==> src/rtl/ripple_capture.sv <==
// Capture stage for a 4-bit ripple counter: synchronize, filter to stable, extend with a wrap
// count and hand out atomic {ext, cur} snapshots. Optional macro: RIPPLE_CAPTURE_SATURATE_EN.
module ripple_capture #(
    parameter int EXT_W    = 8,
    parameter int STABLE_N = 2
) (
    input  logic               clock,
    input  logic               reset,
    input  logic [3:0]         cnt_in,
    input  logic               clear,
    input  logic               snap_req,
    input  logic               snap_ready,
    output logic               snap_valid,
    output logic [EXT_W+3:0]   snap_data,
    output logic               wrap_pulse,
    output logic               stable
);

    localparam logic [3:0] RUN_MAX = 4'(STABLE_N);

    typedef enum logic {S_IDLE = 1'b0, S_HOLD = 1'b1} state_t;

    logic [3:0]       r_s1, r_s2, r_run, r_cur;
    logic [EXT_W-1:0] r_ext;
    logic             r_wrap, r_stable;
    logic [EXT_W+3:0] r_snap_data;
    state_t           r_state;

    logic             w_match, w_accept, w_wrap, w_snap_load;
    logic [4:0]       w_run_inc;
    logic [3:0]       w_run_nxt;
    logic [EXT_W-1:0] w_ext_inc, w_ext_nxt;
    state_t           w_state_nxt;

    // Acceptance fires once per stable run: only on the edge where run first reaches STABLE_N.
    always_comb begin
        w_match   = (r_s1 == r_s2);
        w_run_inc = {1'b0, r_run} + 5'd1;
        w_accept  = w_match && (w_run_inc == {1'b0, RUN_MAX});
        w_run_nxt = 4'd0;
        if (w_match)
            w_run_nxt = (r_run == RUN_MAX) ? RUN_MAX : w_run_inc[3:0];
        w_wrap    = w_accept && (r_s2 < r_cur);
    end

    always_comb begin
`ifdef RIPPLE_CAPTURE_SATURATE_EN
        w_ext_inc = (&r_ext) ? r_ext : r_ext + 1'b1;
`else
        w_ext_inc = r_ext + 1'b1;
`endif
        w_ext_nxt = r_ext;
        if (clear)
            w_ext_nxt = '0;
        else if (w_wrap)
            w_ext_nxt = w_ext_inc;
    end

    always_ff @(posedge clock or posedge reset) begin
        if (reset) begin
            r_s1     <= 4'd0;
            r_s2     <= 4'd0;
            r_run    <= 4'd0;
            r_cur    <= 4'd0;
            r_ext    <= '0;
            r_wrap   <= 1'b0;
            r_stable <= 1'b0;
        end else begin
            r_s1     <= cnt_in;
            r_s2     <= r_s1;
            r_run    <= w_run_nxt;
            r_stable <= (w_run_nxt == RUN_MAX);
            r_wrap   <= w_wrap;
            r_ext    <= w_ext_nxt;
            if (w_accept)
                r_cur <= r_s2;
        end
    end

    // Snapshot FSM: state register, next-state, outputs.
    always_ff @(posedge clock or posedge reset) begin
        if (reset)
            r_state <= S_IDLE;
        else
            r_state <= w_state_nxt;
    end

    always_comb begin
        w_state_nxt = r_state;
        case (r_state)
            S_IDLE:  if (snap_req)   w_state_nxt = S_HOLD;
            S_HOLD:  if (snap_ready) w_state_nxt = S_IDLE;
            default: w_state_nxt = S_IDLE;
        endcase
    end

    always_comb begin
        w_snap_load = (r_state == S_IDLE) && snap_req;
    end

    // Loads pre-update {ext, cur}, so a same-edge wrap lands in the next snapshot.
    always_ff @(posedge clock or posedge reset) begin
        if (reset)
            r_snap_data <= '0;
        else if (w_snap_load)
            r_snap_data <= {r_ext, r_cur};
    end

    assign snap_valid = (r_state == S_HOLD);
    assign snap_data  = r_snap_data;
    assign wrap_pulse = r_wrap;
    assign stable     = r_stable;

endmodule

==> config.mk <==
export PLATFORM = ihp-sg13g2
export DESIGN_NAME = ripple_capture
export DESIGN_NICKNAME = d
export VERILOG_FILES = /design/src/rtl/ripple_capture.sv
export SDC_FILE = /design/constraint.sdc
export NUM_CORES = 1
export LEC_CHECK = 0
export ABC_AREA = 1
export BUFFER_PORTS_ARGS = -buffer_cell sg13g2_buf_2
export CORE_ASPECT_RATIO = 0.7
export CORE_MARGIN = 20
export CORE_UTILIZATION = 55
export DETAILED_ROUTE_END_ITERATION = 8
export GPL_ROUTABILITY_DRIVEN = 0
export PLACE_DENSITY = 0.85
export SYNTH_ARGS = -nofsm -noshare
export SYNTH_HDL_FRONTEND = slang
export SYNTH_SLANG_ARGS = --single-unit
==> constraint.sdc <==
create_clock -name clock -period 1.2 [get_ports clock]
set_input_delay 0.18 -clock clock [delete_from_list [all_inputs] [get_ports clock]]
set_output_delay 0.18 -clock clock [all_outputs]
set_load 0.01 [all_outputs]
==> flow_metrics.env, run 1 <==
export IMPL_dr_pass1_iters=4
export IMPL_yosysSeqAreaShare_pct=61.8
export IMPL_root_buffer="buf_4"
export IMPL_holdPathEnd="r_s1[2]$_DFF_PP0_"
export IMPL_r2r_slack_ns=0.07
export IMPL_grtUsageTotal_pct=5.43
export IMPL_cts_tree="done"
export IMPL_multi_input_area_sq_um=1020
export IMPL_finalHoldViolations=0
export IMPL_drv_fanout=0
export IMPL_finalCritPeriodShare_pct=94.4
export IMPL_avgSynthCellArea_sq_um=17.1
export IMPL_crit_path_end_kind="flip-flop"
export IMPL_design_area_sq_um=3550
export IMPL_worst_setup_path_start_kind="flip-flop"
export IMPL_whs_ns=0.0458
export IMPL_p_leak_nw=115
export IMPL_htreeDepth=3
export IMPL_numCtsBuffers=9
export IMPL_reg2reg_to="r_ext[2]$_DFFE_PP0P_"
export IMPL_dp_hpwl_microns=3830
export IMPL_cts_clk_slew_worst_paths_ns=0.04
export IMPL_yosysTopAreaCellShare_pct=61.8
export IMPL_dr_wl_metal3_microns=2300
export IMPL_crit_arrival_ns=1.24
export IMPL_nNetsFinal=236
export IMPL_syn_to_final_growth_pct=14.7
export IMPL_synth_seq_cells=39
export IMPL_fp_dieW_microns=130
export IMPL_yosysWarnings=1
export IMPL_drive_gt1_share_pct=18.6
export IMPL_hp_start="cnt_in[2]"
export IMPL_p_per_area_nw_per_um2=721
export IMPL_ys_types=22
export IMPL_wire_per_inst_microns=21.9
export IMPL_cp_max_fo=6
export IMPL_tapCellCount=0
export IMPL_grt_pass1_wl_microns=8190
export IMPL_status="complete, no violations"
export IMPL_grt_max_degree=9
export IMPL_netlist_area_sq_um=3090
export IMPL_syn_nets=190
export IMPL_viasPerCell=5.89
export IMPL_regArea_sq_um=1910
export IMPL_vias=1332
export IMPL_worst_clock_skew_ns=0.00399
export IMPL_clk_latency_ns=0.22
export IMPL_fmax_ghz=0.883
export IMPL_maxSlewViolCount=0
export IMPL_wl_metal4_microns=68
export IMPL_drv_cap=0
export IMPL_core_area_sq_um=5060
export IMPL_antenna_found_initial=0
export IMPL_ant_nets=0
export IMPL_most_common_layout_cells="nand2_1, dfrbpq_1, buf_2"
export IMPL_cts_num_sinks=39
export IMPL_grt_pass1_vias=1371
export IMPL_start_util_pct=61.1
export IMPL_slew_headroom_pct=91.1
export IMPL_min_path_type="in -> reg"
export IMPL_cp_required_ns=1.30
export IMPL_clock_path_buffers=2
export IMPL_setup_violations=0
export IMPL_postSynthCellCount=181
export IMPL_vdd_drop_max_uv=4930
export IMPL_numPortBuffers=23
export IMPL_r2r_start="r_s2[3]$_DFF_PP0_"
export IMPL_nFillCells=229
export IMPL_io_pins=24
export IMPL_dieArea_sq_um=13300
export IMPL_drt_iter0_markers=34
export IMPL_drc=0
export IMPL_routedLengthmetal2_microns=2600
export IMPL_synth_top_area_cell="dfrbpq_1"
export IMPL_placed_cell_area_sq_um=3390
export IMPL_diodes=0
export IMPL_yosys_top_cells_area="dfrbpq_1, nand2_1, o21ai_1"
export IMPL_dieHeight_microns=103
export IMPL_period_minus_slack_ns=1.13
export IMPL_crit_type="reg -> reg"
export IMPL_worst_pin_slew_ns=0.223
export IMPL_reg2reg_depth=11
export IMPL_whs_path_depth=1
export IMPL_rows=15
export IMPL_drt_wl_total_microns=4960
export IMPL_overflow=0
Yosys cell counts:
master     n
buf_1      3
xor2_1     1
mux2_1     2
nor4_1     1
nor2_2     1
buf_4      1
nor3_2     1
o21ai_1   16
nand2_2    3
nor3_1     6
and2_1     2
xnor2_1    5
a22oi_1    1
inv_1     23
nor2b_1    3
nand3b_1   2
nand2_1   39
nor2_1    17
dfrbpq_1  39
nand3_1   13
a21oi_1    1
and3_1     1
critical path, stage by stage (launching register included):
cell	delay, ns
dfrbpq_1	0.22
inv_1	0.07
nor2_1	0.10
nor2_1	0.06
nand2_1	0.04
nand2_1	0.05
nand2_1	0.05
nand3_1	0.10
buf_2	0.12
buf_1	0.09
nand3_1	0.05
nand2_1	0.06
worst max-delay path by stage:
stage | cells after the start | from | to | slack [ns]
after floorplan | 1 | reset | r_cur[0]$_DFFE_PP0P_ | 0.13
after global placement | 11 | r_s2[3]$_DFF_PP0_ | r_ext[6]$_DFFE_PP0P_ | 0.15
after detailed placement | 11 | r_s2[3]$_DFF_PP0_ | r_ext[2]$_DFFE_PP0P_ | 0.08
after CTS | 11 | r_s2[3]$_DFF_PP0_ | r_ext[2]$_DFFE_PP0P_ | 0.06
after global routing | 11 | r_s2[3]$_DFF_PP0_ | r_ext[2]$_DFFE_PP0P_ | -0.002
final | 11 | r_s2[3]$_DFF_PP0_ | r_ext[2]$_DFFE_PP0P_ | 0.07
metal layers:
layer / global-route usage, % / part of all wire (%) / vias up
Metal1: - / - / 699
Metal2: 13.6 / 52 / 614
Metal5: 0 / 0 / -
Metal3: 8.76 / 46 / 19
Metal4: 0 / 1.4 / 0
cell type report:
type,instances,share of cell area [%]
Inverter,23,3.53
Multi-Input combinational cell,115,28.8
Timing Repair Buffer,39,9.97
Clock buffer,9,3.68
Clock inverter,1,0.153
Sequential cell,39,53.9
cells by family after synthesis:
logic type                Yosys count  share of synthesized area (%)
xor gates and xnor gates            6                           2.82
AOI/OAI and AO/OA                  18                           5.34
buffers and inverters              27                           5.22
and+or+nand+nor                    89                           23.7
muxes                               2                           1.17
DFF                                39                           61.8
registers in the layout, indices dropped and copies added (netlist names):
name        cells
wrap_pulse      1
snap_data      12
r_ext           8
r_s1            4
snap_valid      1
stable          1
r_s2            4
r_cur           4
r_run           4
where the power goes:
part	total [W]	switching (W)	internal [W]
clock network	0.000550	0.000273	0.000277
registers	0.00185	0.0000217	0.00182
logic	0.000161	0.0000955	0.0000651
through the flow:
step | worst slack (ns) | power, W | setup TNS, ns | utilization, % | instances
global route | -0.00191 | 0.00263 | -0.00191 | 70.1 | 226
CTS | 0.0612 | 0.00257 | 0 | 69.6 | 223
global placement | 0.145 | 0.00202 | 0 | 66.9 | 213
floorplan | 0.133 | 0.00196 | 0 | - | 181
detailed placement | 0.0763 | 0.00203 | 0 | 66.9 | 213
finish | 0.0677 | 0.00256 | 0 | 70.1 | 226
what timing repair did:
item | 4_1_cts | 5_1_grt
hold buffers | 0 | 0
setup buffers | 0 | 3
endpoints found under the setup margin | 0 | 7
resized for setup | 0 | 1
No activity file was read; power rests on OpenSTA's default activity.
==> run 2, diff against run 1 <==
- CORE_ASPECT_RATIO: 0.7 -> unset
- CORE_UTILIZATION: 55 -> 50
- PLACE_DENSITY: 0.85 -> 0.82
- clock period: 1.2 -> 1 ns (I/O delays scaled with it)
==> run 2 against run 1 <==
  * Critical endpoint is now r_ext[7]$_DFFE_PP0P_
  * Power rose by 25%
  * Sequential power is 20% higher
  * Critical path type unchanged
  * Cell area increased by 8.4%
  * Clock skew rose by 0.0026 ns
  * The flow now finishes with violations (negative setup slack)
==> flow_metrics.env, run 2 (synthesis gave the netlist of run 1 again) <==
export IMPL_crit_arrival_ns=1.15
export IMPL_grtUsageTotal_pct=4.78
export IMPL_grt_pass1_wl_microns=7240
export IMPL_crit_path_end_kind="flip-flop"
export IMPL_cp_slowest_cell="dfrbpq_2"
export IMPL_most_common_layout_cells="nand2_1, buf_1, dfrbpq_1"
export IMPL_clk_latency_ns=0.22
export IMPL_highest_layer="Metal4"
export IMPL_nNetsFinal=261
export IMPL_p_seq_share_pct=69.3
export IMPL_crit_type="reg -> reg"
export IMPL_nFillCells=284
export IMPL_finalCritPeriodShare_pct=105
export IMPL_reg2reg_to="r_ext[7]$_DFFE_PP0P_"
export IMPL_tapCellCount=0
export IMPL_placed_cell_area_sq_um=3500
export IMPL_reg2reg_depth=9
export IMPL_hp_start="snap_ready"
export IMPL_fin_ws_ns=-0.0463
export IMPL_rows=20
export IMPL_p_int_w=0.00270
export IMPL_maxSlewViolCount=0
export IMPL_setup_tns_ns=-0.152
export IMPL_diodes=0
export IMPL_ant_nets=0
export IMPL_setup_violations=9
export IMPL_fp_dieW_microns=119
export IMPL_drv_cap=0
export IMPL_worst_clock_skew_ns=0.00656
export IMPL_worst_pin_slew_ns=0.221
export IMPL_whs_path_depth=2
export IMPL_whs_ns=0.0677
export IMPL_cp_max_fo=4
export IMPL_io_pins=24
export IMPL_dp_slack_ns=-0.0250
export IMPL_cts_clk_slew_worst_paths_ns=0.04
export IMPL_finalHoldViolations=0
export IMPL_pwr_share_comb_pct=7.2
export IMPL_worst_setup_path_start_kind="flip-flop"
export IMPL_viasPerCell=5.21
export IMPL_grt_max_degree=9
export IMPL_grt_pass1_vias=1292
export IMPL_numPortBuffers=23
export IMPL_cts_tree="done"
export IMPL_dieHeight_microns=119
export IMPL_dp_hpwl_microns=3540
export IMPL_drive_gt1_share_pct=21.8
export IMPL_p_per_area_nw_per_um2=832
export IMPL_wl_metal4_microns=105
export IMPL_cpLargestDelayFamily="simple AND/OR/NAND/NOR gates"
export IMPL_min_path_type="in -> reg"
export IMPL_syn_to_final_growth_pct=24.3
export IMPL_vdd_drop_max_uv=6280
export IMPL_r2r_start="r_s2[1]$_DFF_PP0_"
export IMPL_drc=0
export IMPL_p_leak_nw=153
export IMPL_switching_share_pct=15.6
export IMPL_p_clk_share_pct=23.5
export IMPL_vias=1338
export IMPL_crit_buf_inv=2
export IMPL_holdPathEnd="snap_valid$_DFF_PP0_"
export IMPL_r2r_slack_ns=-0.05
export IMPL_clock_path_buffers=2
export IMPL_slew_headroom_pct=91.2
export IMPL_root_buffer="buf_4"
export IMPL_dr_pass1_iters=4
export IMPL_period_minus_slack_ns=1.05
export IMPL_fmax_ghz=0.956
export IMPL_rsz0062_at_grt="yes"
export IMPL_start_util_pct=52.3
export IMPL_max_stage_delay_ns=0.21
export IMPL_finalPower_w=0.00320
export IMPL_dieArea_sq_um=14100
export IMPL_drt_iter0_markers=31
export IMPL_routedLengthmetal2_microns=2610
export IMPL_cp_required_ns=1.11
export IMPL_antenna_found_initial=0
export IMPL_largest_reg_flops=12
export IMPL_drv_fanout=0
export IMPL_mostFrequentLayoutCell="nand2_1"
export IMPL_p_switching_w=0.000500
export IMPL_core_area_sq_um=5910
export IMPL_design_area_sq_um=3850
export IMPL_drt_wl_total_microns=4740
export IMPL_overflow=0
export IMPL_crit_chain="xnor2_1 -> nand2_2 -> buf_1 -> buf_1 -> nor2_2 -> nand3_1 -> nor2b_2 -> nand3_1 -> nand2_1"
export IMPL_dr_wl_metal3_microns=2020
export IMPL_status="complete, but fails checks"
export IMPL_wire_per_inst_microns=18.5
export IMPL_violations="negative setup slack"
export IMPL_cts_num_sinks=39
export IMPL_numCtsBuffers=9
export IMPL_htreeDepth=3
-- run 2: changes by cell type in the layout (fill, tap and decap cells not counted), sizes merged --
cell         previous run  this run
dlygate4sd3             0         4
buf                    48        75
-- run 2: worst max-delay path by stage --
stage,cells after the start,start,endpoint
6_report,9,r_s2[1]$_DFF_PP0_,r_ext[7]$_DFFE_PP0P_
3_3_place_gp,7,r_s2[3]$_DFF_PP0_,r_ext[3]$_DFFE_PP0P_
5_1_grt,9,r_s2[1]$_DFF_PP0_,r_ext[7]$_DFFE_PP0P_
3_5_place_dp,7,r_s2[1]$_DFF_PP0_,r_ext[6]$_DFFE_PP0P_
4_1_cts,7,r_s2[3]$_DFF_PP0_,r_ext[6]$_DFFE_PP0P_
2_1_floorplan,8,r_run[3]$_DFF_PP0_,r_ext[2]$_DFFE_PP0P_
-- run 2: per-stage QoR --
step / instances / util [%]
global placement: 228 / 59.2
floorplan: 181 / -
finish: 257 / 65.0
CTS: 247 / 62.8
global route: 257 / 65.0
detailed placement: 228 / 59.2
-- run 2: power groups by stage --
| stage | logic, W | registers, W | clock network [W] |
|---|---|---|---|
| floorplan | 0.000109 | 0.00224 | 0 |
| global placement | 0.000201 | 0.00224 | 0 |
| detailed placement | 0.000206 | 0.00224 | 0 |
| CTS | 0.000213 | 0.00222 | 0.000768 |
| global route | 0.000256 | 0.00222 | 0.000830 |
| finish | 0.000231 | 0.00222 | 0.000751 |
-- run 2: routing by layer --
| layer | vias up | global-route usage [%] |
|---|---|---|
| Metal1 | 754 | - |
| Metal4 | 0 | 0 |
| Metal3 | 22 | 7.67 |
| Metal5 | - | 0 |
| Metal2 | 562 | 12.0 |
-- run 2: cell type report --
type                       count  area (sq um)  area share, %
multi-input combinational    115          1040           27.0
sequential                    39          1930           50.0
timing repair buffer          64           575           15.0
clock buffer                  15           174           4.53
inverter                      23           127           3.30
clock inverter                 1          5.44          0.142
-- run 2: repair_timing --
item                                   CTS  global route
pin swaps                                6            15
gates resized for setup                  3             8
endpoints found under the hold margin    0             4
setup endpoints to repair                7            13
setup buffers                            3             6
hold buffers                             0             4
-- run 2: worst reg2reg max path, stage by stage, from the launching register on --
cell,delay [ns]
dfrbpq_2,0.21
xnor2_1,0.10
nand2_2,0.08
buf_1,0.09
buf_1,0.08
nor2_2,0.06
nand3_1,0.09
nor2b_2,0.09
nand3_1,0.09
nand2_1,0.05
==> run 3, diff against run 2 <==
- PLACE_DENSITY: 0.82 -> 0.76
==> run 3 against run 2 <==
  * The run now ends clean
  * First-iteration DRC count increased by 110%
  * Global-route usage increased by 0.051 points
  * Sequential cell count did not move
  * Worst setup slack gained 0.056 ns
  * Critical endpoint is now r_ext[1]$_DFFE_PP0P_
  * Largest cell class unchanged
  * Combinational power shrank 9.5%
  * Clock power down 1%
  * Sequential share of layout area increased by 1.4 points
==> flow_metrics.env, run 3 (synthesis gave the netlist of run 1 again) <==
export IMPL_status="complete, no violations"
export IMPL_crit_path_end_kind="flip-flop"
export IMPL_finalCritPeriodShare_pct=99.0
export IMPL_wire_per_inst_microns=19.5
export IMPL_p_per_area_nw_per_um2=849
export IMPL_regArea_sq_um=1920
export IMPL_rsz0062_at_grt="yes"
export IMPL_drive_gt1_share_pct=21.9
export IMPL_mostFrequentLayoutCell="nand2_1"
export IMPL_dp_cells=219
export IMPL_slew_headroom_pct=90.7
export IMPL_reg2reg_to="r_ext[1]$_DFFE_PP0P_"
export IMPL_fmax_ghz=1.01
export IMPL_dr_pass1_iters=4
export IMPL_io_pins=24
export IMPL_setup_violations=0
export IMPL_nNetsFinal=247
export IMPL_root_buffer="buf_4"
export IMPL_clock_path_buffers=2
export IMPL_holdPathEnd="snap_valid$_DFF_PP0_"
export IMPL_antenna_found_initial=0
export IMPL_maxSlewViolCount=0
export IMPL_grtUsageTotal_pct=4.83
export IMPL_r2r_slack_ns=0.01
export IMPL_p_leak_nw=161
export IMPL_core_area_sq_um=5910
export IMPL_cts_tree="done"
export IMPL_fin_ws_ns=0.00966
export IMPL_min_path_type="in -> reg"
export IMPL_reg2reg_depth=8
export IMPL_hp_start="snap_ready"
export IMPL_worst_setup_path_start_kind="flip-flop"
export IMPL_drt_iter0_markers=65
export IMPL_drv_cap=0
export IMPL_grt_pass1_vias=1287
export IMPL_cts_clk_slew_worst_paths_ns=0.04
export IMPL_drt_wl_total_microns=4730
export IMPL_nFillCells=280
export IMPL_numCtsBuffers=9
export IMPL_largest_reg_flops=12
export IMPL_multi_input_area_sq_um=1060
export IMPL_crit_type="reg -> reg"
export IMPL_vdd_drop_max_uv=10400
export IMPL_worst_clock_skew_ns=0.00791
export IMPL_dp_slack_ns=0.0134
export IMPL_instances_no_fill=242
export IMPL_final_util_pct=63.0
export IMPL_worst_pin_slew_ns=0.232
export IMPL_rows=20
export IMPL_crit_arrival_ns=1.10
export IMPL_r2r_start="r_run[3]$_DFF_PP0_"
export IMPL_finalPower_w=0.00316
export IMPL_drv_fanout=0
export IMPL_cts_num_sinks=39
export IMPL_overflow=0
export IMPL_cp_required_ns=1.11
export IMPL_period_minus_slack_ns=0.990
export IMPL_viasPerCell=5.36
export IMPL_whs_path_depth=2
export IMPL_numPortBuffers=23
export IMPL_finalHoldViolations=0
export IMPL_tapCellCount=0
export IMPL_syn_to_final_growth_pct=20.5
export IMPL_diodes=0
export IMPL_fp_dieW_microns=119
export IMPL_drc=0
export IMPL_most_common_layout_cells="nand2_1, dfrbpq_1, buf_1, buf_2, inv_1"
export IMPL_dp_hpwl_microns=3390
export IMPL_dieHeight_microns=119
export IMPL_start_util_pct=52.3
export IMPL_grt_max_degree=9
export IMPL_setup_tns_ns=0
export IMPL_dieArea_sq_um=14100
export IMPL_htreeDepth=3
export IMPL_ant_nets=0
export IMPL_vias=1298
export IMPL_cp_max_fo=7
export IMPL_grt_pass1_wl_microns=7380
export IMPL_clk_latency_ns=0.22
[run 3: layout make-up]
type | instances | share of cell area, %
clock inverters | 1 | 0.146
clock buffers | 14 | 4.48
flip-flops and latches | 39 | 51.4
inverters | 23 | 3.45
repair buffers | 50 | 12.1
multi-input cells | 115 | 28.4
[run 3: stage by stage]
step / hold slack, ns / cell area, sq um
global placement: 0.202 / 3420
detailed placement: 0.204 / 3420
floorplan: 0.182 / 3100
CTS: 0.000523 / 3590
finish: 0.0744 / 3730
global route: 0.0522 / 3730
[run 3: report_power, final]
group | total (W) | switching (W) | internal, W
clock | 0.000740 | 0.000351 | 0.000389
combinational | 0.000209 | 0.000118 | 0.0000908
sequential | 0.00222 | 0.0000260 | 0.00219
[run 3: critical path: stages, from the launching register on]
cell	delay (ns)
dfrbpq_2	0.19
nor2_2	0.06
nand3b_1	0.13
nor3_2	0.13
nand3_1	0.09
buf_4	0.11
buf_1	0.08
nand3_1	0.04
nand2_1	0.05
[run 3: repair_timing]
item	CTS	global route
hold buffers	0	4
setup buffers	0	4
endpoints found under the hold margin	0	4
pin swaps	0	8
resized for setup	1	11
gates cloned	0	0
endpoints found under the setup margin	2	13
[run 3: routing by layer]
layer / track usage [%] / wire, microns / up-vias / part of all wire, %
Metal2: 11.7 / 2550 / 560 / 54
Metal5: 0 / 0 / - / 0
Metal1: - / - / 725 / -
Metal3: 8.08 / 2110 / 13 / 45
Metal4: 0 / 75 / 0 / 1.6
[run 3: worst max-delay path by stage]
| stage | start | endpoint | cells after the start |
|---|---|---|---|
| 2_1_floorplan | r_run[3]$_DFF_PP0_ | r_ext[2]$_DFFE_PP0P_ | 8 |
| 3_3_place_gp | r_s2[3]$_DFF_PP0_ | r_ext[0]$_DFFE_PP0P_ | 8 |
| 3_5_place_dp | r_run[3]$_DFF_PP0_ | r_ext[0]$_DFFE_PP0P_ | 8 |
| 4_1_cts | r_run[3]$_DFF_PP0_ | r_ext[0]$_DFFE_PP0P_ | 8 |
| 5_1_grt | r_s2[1]$_DFF_PP0_ | r_ext[6]$_DFFE_PP0P_ | 8 |
| 6_report | r_run[3]$_DFF_PP0_ | r_ext[1]$_DFFE_PP0P_ | 8 |
